--- config.mk ---
export PLATFORM = ihp-sg13g2
export DESIGN_NAME = dcdc_clk_mon_flat
export DESIGN_NICKNAME = d
export VERILOG_FILES = /design/src/rtl/dcdc_pkg.sv /design/src/rtl/dcdc_clk_mon_if.sv /design/src/rtl/dcdc_edge_sync.sv /design/src/rtl/dcdc_clk_mon.sv /design/src/flat_wrapper.sv
export SDC_FILE = /design/constraint.sdc
export NUM_CORES = 1
export LEC_CHECK = 0
export ABC_AREA = 1
export BUFFER_PORTS_ARGS = -buffer_cell sg13g2_buf_4
export CAP_MARGIN = 20
export CORE_MARGIN = 24
export CORE_UTILIZATION = 57
export CTS_CLUSTER_DIAMETER = 200
export DETAILED_ROUTE_END_ITERATION = 7
export PLACE_DENSITY = 0.85
export SYNTH_ARGS = -nofsm -noshare
export SYNTH_HDL_FRONTEND = slang
export SYNTH_SLANG_ARGS = --single-unit
export TNS_END_PERCENT = 5
--- constraint.sdc ---
create_clock -name clk -period 1.2 [get_ports clk]
set_input_delay 0.06 -clock clk [delete_from_list [all_inputs] [get_ports clk]]
set_output_delay 0.06 -clock clk [all_outputs]
set_load 0.05 [all_outputs]
--- src/rtl/dcdc_pkg.sv ---
// -----------------------------------------------------------------------------
// dcdc_pkg
// Shared definitions for the DC-DC clocking blocks: the clock-monitor state
// enum, the fault-code enum and the default feedback-period constants. The
// DC-DC clock generator uses the same constants so both sides agree on the
// nominal switching period.
// -----------------------------------------------------------------------------
package dcdc_pkg;

  typedef enum logic [2:0] {
    ST_IDLE    = 3'd0,
    ST_ACQUIRE = 3'd1,
    ST_CHECK   = 3'd2,
    ST_LOCKED  = 3'd3,
    ST_FAULT   = 3'd4
  } mon_state_e;

  typedef enum logic [1:0] {
    FC_NONE    = 2'b00,
    FC_SHORT   = 2'b01,
    FC_LONG    = 2'b10,
    FC_TIMEOUT = 2'b11
  } fault_code_e;

  // 1 MHz feedback at a 20 MHz system clock.
  localparam int DEF_EXP_PERIOD = 20;
  localparam int DEF_TOL        = 1;
  localparam int DEF_LOCK_CNT   = 4;
  localparam int DEF_TIMEOUT    = 40;
  localparam int DEF_CNT_W      = 8;

endpackage

--- src/rtl/dcdc_clk_mon_if.sv ---
// -----------------------------------------------------------------------------
// dcdc_clk_mon_if
// Signal bundle between the clock monitor and its controller.
//   enable_i        monitor enable (controller -> monitor)
//   clear_i         single-cycle fault clear request (controller -> monitor)
//   fb_clk_i        asynchronous DC-DC feedback clock (controller -> monitor)
//   locked_o        feedback clock in range (monitor -> controller)
//   fault_o         sticky fault flag (monitor -> controller)
//   fault_code_o    00 none, 01 too short, 10 too long, 11 timeout
//   period_o        last measured period in clk cycles
//   period_valid_o  one-cycle pulse when period_o updates
// Modports: master = controller side, slave = monitor side.
// -----------------------------------------------------------------------------
interface dcdc_clk_mon_if
  import dcdc_pkg::*;
#(
  parameter int CNT_W = DEF_CNT_W
);

  logic             enable_i;
  logic             clear_i;
  logic             fb_clk_i;
  logic             locked_o;
  logic             fault_o;
  logic [1:0]       fault_code_o;
  logic [CNT_W-1:0] period_o;
  logic             period_valid_o;

  modport master (
    output enable_i, clear_i, fb_clk_i,
    input  locked_o, fault_o, fault_code_o, period_o, period_valid_o
  );

  modport slave (
    input  enable_i, clear_i, fb_clk_i,
    output locked_o, fault_o, fault_code_o, period_o, period_valid_o
  );

endinterface

--- src/rtl/dcdc_edge_sync.sv ---
// -----------------------------------------------------------------------------
// dcdc_edge_sync
// Two-flop synchronizer followed by a rising-edge detector for an
// asynchronous input. edge_o is high for one clk cycle and is consumed at the
// third rising clk edge after the input rises.
//   clk      system clock
//   reset    synchronous, active-high reset
//   async_i  asynchronous input
//   edge_o   one-cycle rising-edge pulse in the clk domain
// -----------------------------------------------------------------------------
module dcdc_edge_sync (
  input  logic clk,
  input  logic reset,
  input  logic async_i,
  output logic edge_o
);

  logic sync1_q;
  logic sync2_q;
  logic prev_q;

  always_ff @(posedge clk) begin
    if (reset) begin
      sync1_q <= 1'b0;
      sync2_q <= 1'b0;
      prev_q  <= 1'b0;
    end else begin
      sync1_q <= async_i;
      sync2_q <= sync1_q;
      prev_q  <= sync2_q;
    end
  end

  assign edge_o = sync2_q & ~prev_q;

endmodule

--- src/rtl/dcdc_clk_mon.sv ---
// -----------------------------------------------------------------------------
// dcdc_clk_mon
// Monitors the DC-DC feedback clock: measures every period in system-clock
// cycles, locks after LOCK_CNT consecutive in-range periods and raises a
// sticky fault (too short / too long / timeout) if the clock misbehaves
// while locked.
//   clk    system clock (only clock)
//   reset  synchronous, active-high reset
//   mon    dcdc_clk_mon_if.slave: enable_i, clear_i, fb_clk_i in;
//          locked_o, fault_o, fault_code_o, period_o, period_valid_o out
// -----------------------------------------------------------------------------
module dcdc_clk_mon
  import dcdc_pkg::*;
#(
  parameter int EXP_PERIOD = DEF_EXP_PERIOD,
  parameter int TOL        = DEF_TOL,
  parameter int LOCK_CNT   = DEF_LOCK_CNT,
  parameter int TIMEOUT    = DEF_TIMEOUT,
  parameter int CNT_W      = DEF_CNT_W
) (
  input  logic           clk,
  input  logic           reset,
  dcdc_clk_mon_if.slave  mon
);

  localparam int               GW      = $clog2(LOCK_CNT + 1);
  localparam logic [CNT_W-1:0] CNT_MAX = '1;

  function automatic logic in_range(input logic [CNT_W-1:0] p);
    return (int'(p) >= EXP_PERIOD - TOL) && (int'(p) <= EXP_PERIOD + TOL);
  endfunction

  function automatic logic too_short(input logic [CNT_W-1:0] p);
    return int'(p) < EXP_PERIOD - TOL;
  endfunction

  logic             edge_w;
  logic             timeout_w;
  logic             report_w;

  mon_state_e       state_q,  state_d;
  fault_code_e      code_q,   code_d;
  logic [GW-1:0]    good_q,   good_d;
  logic [CNT_W-1:0] cnt_q,    cnt_d;
  logic [CNT_W-1:0] period_q, period_d;
  logic             pv_q,     pv_d;
  logic             locked_q, locked_d;
  logic             fault_q,  fault_d;

  dcdc_edge_sync u_edge_sync (
    .clk     (clk),
    .reset   (reset),
    .async_i (mon.fb_clk_i),
    .edge_o  (edge_w)
  );

  // The counter keeps running past TIMEOUT, so a stuck clock is flagged once.
  assign timeout_w = !edge_w && (cnt_q == CNT_W'(TIMEOUT));

  // The first edge after ACQUIRE only starts a measurement; later edges close one.
  assign report_w  = edge_w && mon.enable_i &&
                     (state_q inside {ST_CHECK, ST_LOCKED, ST_FAULT});

  always_comb begin
    cnt_d    = edge_w ? CNT_W'(1)
             : (cnt_q == CNT_MAX) ? cnt_q : cnt_q + CNT_W'(1);
    period_d = report_w ? cnt_q : period_q;
    pv_d     = report_w;
    state_d  = state_q;
    good_d   = good_q;
    fault_d  = fault_q;
    code_d   = code_q;

    // Priority: disable, then clear in FAULT, then edge/timeout events.
    if (!mon.enable_i) begin
      state_d = ST_IDLE;
      good_d  = '0;
      fault_d = 1'b0;
      code_d  = FC_NONE;
    end else if (state_q == ST_FAULT && mon.clear_i) begin
      state_d = ST_ACQUIRE;
      good_d  = '0;
      fault_d = 1'b0;
      code_d  = FC_NONE;
    end else begin
      case (state_q)
        ST_IDLE: state_d = ST_ACQUIRE;
        ST_ACQUIRE: begin
          if (edge_w) begin
            state_d = ST_CHECK;
            good_d  = '0;
          end
        end
        ST_CHECK: begin
          if (edge_w) begin
            if (in_range(cnt_q)) begin
              if (good_q == GW'(LOCK_CNT - 1)) begin
                state_d = ST_LOCKED;
                good_d  = '0;
              end else begin
                good_d  = good_q + GW'(1);
              end
            end else begin
              good_d = '0;
            end
          end else if (timeout_w) begin
            state_d = ST_ACQUIRE;
            good_d  = '0;
          end
        end
        ST_LOCKED: begin
          if (edge_w) begin
            if (!in_range(cnt_q)) begin
              state_d = ST_FAULT;
              fault_d = 1'b1;
              code_d  = too_short(cnt_q) ? FC_SHORT : FC_LONG;
            end
          end else if (timeout_w) begin
            state_d = ST_FAULT;
            fault_d = 1'b1;
            code_d  = FC_TIMEOUT;
          end
        end
        ST_FAULT: ;
        default: state_d = ST_IDLE;
      endcase
    end

    locked_d = (state_d == ST_LOCKED);
  end

  always_ff @(posedge clk) begin
    if (reset) begin
      state_q  <= ST_IDLE;
      code_q   <= FC_NONE;
      good_q   <= '0;
      cnt_q    <= '0;
      period_q <= '0;
      pv_q     <= 1'b0;
      locked_q <= 1'b0;
      fault_q  <= 1'b0;
    end else begin
      state_q  <= state_d;
      code_q   <= code_d;
      good_q   <= good_d;
      cnt_q    <= cnt_d;
      period_q <= period_d;
      pv_q     <= pv_d;
      locked_q <= locked_d;
      fault_q  <= fault_d;
    end
  end

  assign mon.locked_o       = locked_q;
  assign mon.fault_o        = fault_q;
  assign mon.fault_code_o   = code_q;
  assign mon.period_o       = period_q;
  assign mon.period_valid_o = pv_q;

endmodule

--- src/flat_wrapper.sv ---
// flat-port wrapper written by rule: the top's interface ports become plain ports
module dcdc_clk_mon_flat import dcdc_pkg::*;
#(
  parameter int EXP_PERIOD = DEF_EXP_PERIOD,
  parameter int TOL        = DEF_TOL,
  parameter int LOCK_CNT   = DEF_LOCK_CNT,
  parameter int TIMEOUT    = DEF_TIMEOUT,
  parameter int CNT_W      = DEF_CNT_W
)
  (clk, reset, mon_enable_i, mon_clear_i, mon_fb_clk_i, mon_locked_o, mon_fault_o, mon_fault_code_o, mon_period_o, mon_period_valid_o);
  dcdc_clk_mon_if #(.CNT_W(CNT_W)) mon_i ();
  input  logic clk;
  input  logic reset;
  input wire logic [$bits(mon_i.enable_i)-1:0] mon_enable_i;
  input wire logic [$bits(mon_i.clear_i)-1:0] mon_clear_i;
  input wire logic [$bits(mon_i.fb_clk_i)-1:0] mon_fb_clk_i;
  output wire logic [$bits(mon_i.locked_o)-1:0] mon_locked_o;
  output wire logic [$bits(mon_i.fault_o)-1:0] mon_fault_o;
  output wire logic [$bits(mon_i.fault_code_o)-1:0] mon_fault_code_o;
  output wire logic [$bits(mon_i.period_o)-1:0] mon_period_o;
  output wire logic [$bits(mon_i.period_valid_o)-1:0] mon_period_valid_o;
  assign mon_i.enable_i = mon_enable_i;
  assign mon_i.clear_i = mon_clear_i;
  assign mon_i.fb_clk_i = mon_fb_clk_i;
  assign mon_locked_o = mon_i.locked_o;
  assign mon_fault_o = mon_i.fault_o;
  assign mon_fault_code_o = mon_i.fault_code_o;
  assign mon_period_o = mon_i.period_o;
  assign mon_period_valid_o = mon_i.period_valid_o;
  dcdc_clk_mon #(.EXP_PERIOD(EXP_PERIOD), .TOL(TOL), .LOCK_CNT(LOCK_CNT), .TIMEOUT(TIMEOUT), .CNT_W(CNT_W)) u_core (.clk(clk), .reset(reset), .mon(mon_i));
endmodule
==> results of run 1 <==
kinds of logic (layout without fill, tap and decap cells):
family          count (synthesis)  after routing  share of synthesized area [%]
flops                          30             30                          55.48
buf+inv                        28             66                          6.438
xor+xnor                        5              5                          2.740
other cells                     1             30                         0.2740
compound gates                 35             35                          12.05
simple gates                   72             72                          23.01
critical path: stages, from the launching register on:
cell and delay, ns:
dfrbpq_1 0.25, nand3_1 0.16, nor2_2 0.10, nand2_2 0.08
nor2_2 0.08, nand2_2 0.08, nor2_2 0.06, inv_2 0.06
nand3_1 0.04, and2_1 0.09
path summary, 6_finish.rpt:
path | start | endpoint | cells past startpoint
hold / removal | mon_enable_i | u_core.state_q[0] | 3
setup / recovery | u_core.cnt_q[2] | u_core.cnt_q[0] | 9
hold reg to reg | u_core.u_edge_sync.sync1_q | u_core.u_edge_sync.sync2_q | 1
setup reg to reg | u_core.cnt_q[2] | u_core.cnt_q[0] | 9
layer usage:
metal / share of wire (%) / vias to the layer above / global-route usage (%)
Metal1: - / 674 / -
Metal2: 54 / 535 / 13.44
Metal3: 38 / 66 / 7.306
Metal4: 7.8 / 0 / 0.3761
Metal5: 0 / - / 0
state kept, by name, summed over array words and instances, names as in the netlist:
register                    count
u_core.cnt_q                    8
u_core.mon.period_o             8
u_core.good_q                   3
u_core.state_q                  3
u_core.mon.fault_code_o         2
u_core.mon.fault_o              1
u_core.mon.locked_o             1
u_core.mon.period_valid_o       1
u_core.u_edge_sync.prev_q       1
u_core.u_edge_sync.sync1_q      1
u_core.u_edge_sync.sync2_q      1
what timing repair did:
| action | 4_1_cts | 5_1_grt |
|---|---|---|
| endpoints found under the setup margin | 0 | 15 |
| resized for setup | 0 | 7 |
| hold endpoints to repair | 4 | 0 |
| hold buffers | 3 | 0 |
| setup buffers | 0 | 4 |
report_power, final:
part / switching [mW] / internal [mW]
clock network: 0.234 / 0.152
logic: 0.0445 / 0.0302
registers: 0.0108 / 1.36
stage by stage:
stage	util [%]	setup WS (ns)	setup TNS [ns]
2_1_floorplan	-	0.2283	0
3_3_place_gp	71.25	0.1412	0
3_5_place_dp	71.25	0.04923	0
4_1_cts	74.48	0.02338	0
5_1_grt	75.60	-0.01550	-0.02664
6_report	75.60	0.09389	0
final cells by class:
class / count / area (µm²)
repair buffers: 29 / 362.9
clock inverters: 2 / 10.89
flip-flops and latches: 30 / 1475
inverters: 26 / 147.0
tie cells: 30 / 217.7
clock buffers: 9 / 81.65
fillers: 199 / 1069
multi-input cells: 112 / 1016
synth_stat cells, types with 2 or more instances:
master,instances
a21oi_1,22
and2_1,2
dfrbpq_1,30
inv_1,23
inv_2,3
nand2_1,24
nand2_2,4
nand3_1,11
nor2_1,13
nor2_2,5
nor2b_1,5
nor3_1,5
o21ai_1,12
xnor2_1,4
==> impl_metrics.ini, run 1 <==
[routing]
wl_metal2_um = 2531
wl_metal3_um = 1788
vias = 1275
metal4WireLength_um = 364
avgRoutedWirePerCell_um = 19.68
viasPerCell = 5.357
drc_errors = 0
ant_nets = 0
firstDrtPassIters = 4
routed_wirelength_um = 4683
initialDrtViolationCount = 137

[sta]
min_period_ns = 1.106
worst_pin_slew_ns = 0.3482
fin_skew_ns = 0.008408
post-route-period-util_pct = 92.18
finalHoldViolCount = 0
setup_viol = 0
slew_violations = 0
slew_headroom_pct = 86.11
worst_hold_slack_ns = 0.08798
fmaxAchievable_mhz = 904.1
drv_fanout = 0

[global_route]
grt_max_degree = 9
grt_first_pass_wirelength_um = 7610
overflow = 0
grt_pass1_vias = 1254
grt.total_usage_pct = 5.080
antenna_found_initial = 0

[logic_synthesis]
synth_top_area_share_pct = 55.48
yosysWarnings = 1
syn-cell-area_um2 = 2649
synth_ff_type = dfrbpq_1
synth.distinct_cells = 22
seq_area_frac_synth_pct = 55.48
synthCells = 171
synth.avg_cell_area_um2 = 15.49
ys_ff_latch = 30
synth_top_area_cell = dfrbpq_1
synth_area_leaders = dfrbpq_1 (55%), a21oi_1 (7.5%), nand2_1 (6.6%), inv_1 (4.7%), o21ai_1 (4.1%)

[final_layout]
instances_no_fill = 238
fin_area_um2 = 3311
syn_to_final_growth_pct = 25.00
final_cell_mix = tiehi (30), dfrbpq_1 (27), inv_1 (25)
drive_gt1_share_pct = 19.75
diodes = 0
final_common_cell = tiehi
finish.net_count = 243

[status]
outcome = complete, no violations

[power_and_ir_drop]
power_density_nw_per_um2 = 553.9
total_power_mw = 1.834
leakagePower_nw = 82.93
peakVddDrop_mv = 4.722

[floorplan]
coreArea_um2 = 4380
die_area_um2 = 13500
rows = 17
die_w_um = 116.2
start_util_pct = 60.48
boundaryPins = 18
die_h_um = 116.2
tap_cells = 0

[critical_path]
crit_path_start_kind = flip-flop
worstSetupPathType = reg2reg
crit_arrival_ns = 1.23
endpoint_kind = flip-flop
reg2reg_slack_ns = 0.09
cp_max_fo = 6
worstPathRequired_ns = 1.32

[clocking]
clk_pin_slew_ns = 0.06
cts_buffer_depth = 2
clkSinkCount = 30
tritoncts = built
htreeDepth = 3
cts-buffers-inserted = 9
root_buffer = buf_2
clock_latency_ns = 0.24

[worst_hold_path]
hold_class = in2reg

[place]
port-buffer-count = 17
dp_hpwl_um = 3579
gp_congestion = 0.5034
dp_cells = 220
postPlaceCellArea_um2 = 3121

[job]
cap_violations = 0
Power figures use the tool's default switching activity.
==> inputs of run 2 (changes only) <==
- ABC_AREA: 1 -> unset
- PLACE_DENSITY: 0.85 -> 0.84
- clock period: 1.2 -> 1.24 ns (I/O delays scaled with it)
==> run 2 against run 1 <==
Effect of this change:
- setup slack worse by 0.025 ns
- critical path type unchanged
- sequential power is 4% lower
- critical path depth down 3
- non-clock buffer count increased by 11
- combinational power shrank 3.9%
- clock power down 6.8%
- worst hold slack better by 0.012 ns
- register-to-register slack worse by 0.03 ns
- synthesized area up 3.7%
==> impl_metrics.ini, run 2 <==
[clocking]
clkSinkCount = 30
htreeDepth = 3
cts-buffers-inserted = 9
tritoncts = built
clk_pin_slew_ns = 0.05
clock_latency_ns = 0.24
root_buffer = buf_2
cts_buffer_depth = 2

[routing]
vias = 1289
routed_wirelength_um = 4614
initialDrtViolationCount = 127
firstDrtPassIters = 4
viasPerCell = 5.532
ant_nets = 0
drc_errors = 0
avgRoutedWirePerCell_um = 19.80

[logic_synthesis]
synth_top_area_cell = dfrbpq_1
synth_area_leaders = dfrbpq_1 (54%), nor2b_1 (6.3%), mux2_1 (5.3%), a21oi_1 (4.0%), nand2b_1 (3.6%)
synth.distinct_cells = 30
synth_top_area_share_pct = 53.50
yosysMostFrequentCell = dfrbpq_1
synth.avg_cell_area_um2 = 17.28
ys_ff_latch = 30
synth_common_cells = dfrbpq_1 (30), nor2b_1 (19), a21oi_1 (12), nor2_1 (12), nand2b_1 (11)
synth_ff_type = dfrbpq_1
syn-cell-area_um2 = 2747
seq_area_frac_synth_pct = 53.50
yosysWarnings = 1
synthCells = 159

[global_route]
antenna_found_initial = 0
grt.total_usage_pct = 4.811
grt_first_pass_wirelength_um = 7452
grt_pass1_vias = 1276
grtUsagemetal2_pct = 11.65
overflow = 0
grt.busiest_layer = Metal2
grt_use_metal3_pct = 7.998
grt_max_degree = 9
metal4_usage_pct = 0

[floorplan]
start_util_pct = 61.85
die_area_um2 = 13790
coreArea_um2 = 4442
boundaryPins = 18
die_h_um = 117.4
rows = 17
die_w_um = 117.4
tap_cells = 0

[sta]
layout_setup_ws_ns = 0.06875
rsz0062_at_grt = true
post-route-period-util_pct = 94.46
worst_pin_slew_ns = 0.1882
drv_fanout = 0
setup_viol = 0
min_period_ns = 1.171
finalHoldViolCount = 0
fmaxAchievable_mhz = 853.8
slew_headroom_pct = 92.49
fin_skew_ns = 0.006733
slew_violations = 0

[final_layout]
final_util_pct = 77.29
syn_to_final_growth_pct = 24.97
n_fill_cell = 193
final_common_cell = tiehi
final_cell_mix = tiehi (30), dfrbpq_1 (29), nor2b_1 (19), buf_1 (19), buf_4 (17)
drive_gt1_share_pct = 13.73
finish.net_count = 238
instances_no_fill = 233
diodes = 0

[critical_path]
slowest_delay_ns = 0.21
path_cells = nor4_2, nand4_1, buf_1, a221oi_1, nand2b_1, a21oi_1
crit_path_start_kind = flip-flop
crit_buf_inv = 1
endpoint_kind = flip-flop
worstSetupPathType = reg2reg
cp_max_fo = 3
crit_slowest_cell = dfrbpq_1
worstPathRequired_ns = 1.35
crit_family = simple AND/OR/NAND/NOR gates
crit_arrival_ns = 1.28

[place]
dp_cells = 216
place_ws_ns = 0.06231
gp_congestion = 0.4874
dp_hpwl_um = 3680
port-buffer-count = 17

[power_and_ir_drop]
power_density_nw_per_um2 = 511.4
peakVddDrop_mv = 3.487
total_power_mw = 1.756
leakagePower_nw = 82.18

[status]
outcome = complete, no violations

[worst_hold_path]
hold_class = in2reg

[job]
cap_violations = 0
[run 2: metrics by stage]
| step | instance area (µm²) | setup TNS, ns | hold slack [ns] |
|---|---|---|---|
| final | 3433 | 0 | 0.09959 |
| after floorplan | 2957 | 0 | 0.1521 |
| after detailed placement | 3268 | 0 | 0.2161 |
| after CTS | 3409 | 0 | 0.08526 |
| after global routing | 3433 | -0.06966 | 0.08091 |
| after global placement | 3268 | 0 | 0.2182 |
[run 2: what timing repair did]
| action | 4_1_cts | 5_1_grt |
|---|---|---|
| hold buffers | 3 | 0 |
| resized for setup | 0 | 1 |
| endpoints found under the setup margin | 0 | 11 |
| hold endpoints to repair | 3 | 0 |
| setup buffers | 0 | 3 |
[run 2: cells by family after synthesis]
logic type	count (synthesis)	synth area share (%)
mux	8	5.284
flops	30	53.50
compound gates	24	8.982
simple gates	83	28.34
other cells	1	0.2642
buf+inv	13	3.633
[run 2: path summary, 6_finish.rpt]
path	endpoint	slack, ns	start	depth (start not counted)
max reg2reg	u_core.good_q[0]	0.07	u_core.cnt_q[6]	6
min	u_core.mon.locked_o	0.1	mon_enable_i	4
max	u_core.good_q[0]	0.07	u_core.cnt_q[6]	6
min reg2reg	u_core.u_edge_sync.sync2_q	0.27	u_core.u_edge_sync.sync1_q	1
[run 2: layout make-up]
| type | instances | area [µm²] | area share, % |
|---|---|---|---|
| clock buffer | 9 | 81.65 | 2.378 |
| inverter | 7 | 38.10 | 1.110 |
| timing repair buffer | 40 | 442.7 | 12.90 |
| clock inverter | 2 | 10.89 | 0.3171 |
| multi-input combinational | 115 | 1170 | 34.09 |
| tie | 30 | 217.7 | 6.343 |
| sequential | 30 | 1471 | 42.86 |
[run 2: routing by layer]
layer / up-vias / wire length, µm
Metal1: 686 / -
Metal5: - / 0
Metal4: 0 / 154
Metal2: 568 / 2389
Metal3: 35 / 2071
[run 2: where the power goes]
part	switching, mW	total, mW	internal, mW
registers	0.00796	1.32	1.32
logic	0.0403	0.0719	0.0316
clock network	0.212	0.359	0.146
[run 2: worst register-to-register path, stage by stage (launching register included)]
cell,delay [ns]
dfrbpq_1,0.21
nor4_2,0.16
nand4_1,0.18
buf_1,0.12
a221oi_1,0.20
nand2b_1,0.12
a21oi_1,0.07
==> inputs of run 3 (changes only) <==
- PLACE_DENSITY: 0.84 -> 0.8
==> run 3 against run 2 <==
Effect of this change:
- setup slack got worse by 0.0021 ns
- non-clock buffer count decreased by 2
- sequential share of layout area increased by 0.15 points
==> impl_metrics.ini, run 3 (synthesis results as in run 2) <==
[floorplan]
rows = 17
die_w_um = 117.4
start_util_pct = 61.85
coreArea_um2 = 4442
die_h_um = 117.4
boundaryPins = 18
die_area_um2 = 13790
tap_cells = 0

[clocking]
tritoncts = built
cts_buffer_depth = 2
root_buffer = buf_2
cts-buffers-inserted = 9
htreeDepth = 3
clock_latency_ns = 0.22
clk_pin_slew_ns = 0.05
clkSinkCount = 30

[routing]
viasPerCell = 5.641
routed_wirelength_um = 4666
metal4WireLength_um = 163
avgRoutedWirePerCell_um = 20.20
vias = 1303
wl_metal3_um = 1969
firstDrtPassIters = 4
initialDrtViolationCount = 182
ant_nets = 0
wl_metal2_um = 2534
drc_errors = 0

[place]
gp_congestion = 0.4908
dp_hpwl_um = 3731
port-buffer-count = 17
postPlaceCellArea_um2 = 3259

[final_layout]
finish.net_count = 236
drive_gt1_share_pct = 13.42
n_fill_cell = 201
fin_area_um2 = 3417
syn_to_final_growth_pct = 24.37
final_cell_mix = dfrbpq_1 (30), tiehi (30), nor2b_1 (19)
diodes = 0
final_util_pct = 76.92
seq_area_um2 = 1470
multiInputGateArea_um2 = 1170

[critical_path]
endpoint_kind = flip-flop
cp_max_fo = 3
worstSetupPathType = reg2reg
worstPathRequired_ns = 1.34
crit_arrival_ns = 1.28
crit_path_start_kind = flip-flop

[power_and_ir_drop]
power_density_nw_per_um2 = 511.5
combPwrFrac_pct = 4.1
swShare_pct = 14.48
switchingPower_mw = 0.2531
seqPwrFrac_pct = 75.9
peakVddDrop_mv = 5.378
total_power_mw = 1.747
leakagePower_nw = 81.50
internal_power_mw = 1.494
pwr-share-clk_pct = 20.1

[sta]
fin_skew_ns = 0.004531
fmaxAchievable_mhz = 852.2
finalHoldViolCount = 0
worst_pin_slew_ns = 0.2357
min_period_ns = 1.173
setup_viol = 0
drv_fanout = 0
slew_violations = 0
slew_headroom_pct = 90.60
post-route-period-util_pct = 94.63
setup_tns_ns = 0

[global_route]
overflow = 0
grt_first_pass_wirelength_um = 7740
grt_pass1_vias = 1284
grt.total_usage_pct = 5.002
antenna_found_initial = 0
grt_max_degree = 9

[status]
outcome = complete, no violations

[job]
cap_violations = 0

[worst_hold_path]
hold_class = in2reg
[run 3: power by group through the flow]
stage / sequential (mW) / combinational, mW / clock, mW
5_1_grt: 1.32 / 0.0797 / 0.410
2_1_floorplan: 1.34 / 0.0448 / 0
3_3_place_gp: 1.34 / 0.0600 / 0
3_5_place_dp: 1.34 / 0.0624 / 0
4_1_cts: 1.33 / 0.0683 / 0.362
6_report: 1.33 / 0.0708 / 0.350
[run 3: critical path: stages (launching register included)]
cell and delay [ns]:
dfrbpq_1 0.20, nor4_2 0.15, nand4_1 0.17, buf_1 0.11
a221oi_1 0.23, nand2b_1 0.13, a21oi_1 0.06
[run 3: path summary, 6_finish.rpt]
path	startpoint	end	slack [ns]	cells past startpoint
worst max register to register	u_core.cnt_q[6]	u_core.good_q[0]	0.07	6
worst min-delay path	mon_enable_i	u_core.mon.locked_o	0.12	4
worst min register to register	u_core.u_edge_sync.sync1_q	u_core.u_edge_sync.sync2_q	0.27	1
worst max-delay path	u_core.cnt_q[6]	u_core.good_q[0]	0.07	6
[run 3: stage by stage]
stage	setup slack (ns)	hold WS, ns	cells
after floorplan	0.07113	0.1521	188
final	0.06660	0.1248	231
after global placement	0.1221	0.2174	215
after CTS	0.07983	0.1129	229
after global routing	-0.02591	0.1167	231
after detailed placement	0.09640	0.2175	215
[run 3: final cells by class]
cell class	count	share of cell area, %
sequential	30	43.02
clock buffer	9	2.390
clock inverter	2	0.3186
inverter	7	1.115
multi-input combinational	115	34.25
timing repair buffer	38	12.53
tie	30	6.373
[run 3: what timing repair did]
| action | in CTS | in global routing |
|---|---|---|
| endpoints found under the setup margin | 0 | 8 |
| resized for setup | 0 | 1 |
| setup buffers | 0 | 2 |
| hold buffers | 3 | 0 |
| endpoints found under the hold margin | 3 | 0 |
[run 3: metal layers]
layer	vias up	global-route usage (%)	share of wire (%)
Metal5	-	0	0
Metal4	0	0	3.5
Metal3	53	7.766	42
Metal2	565	12.83	54
Metal1	685	-	-
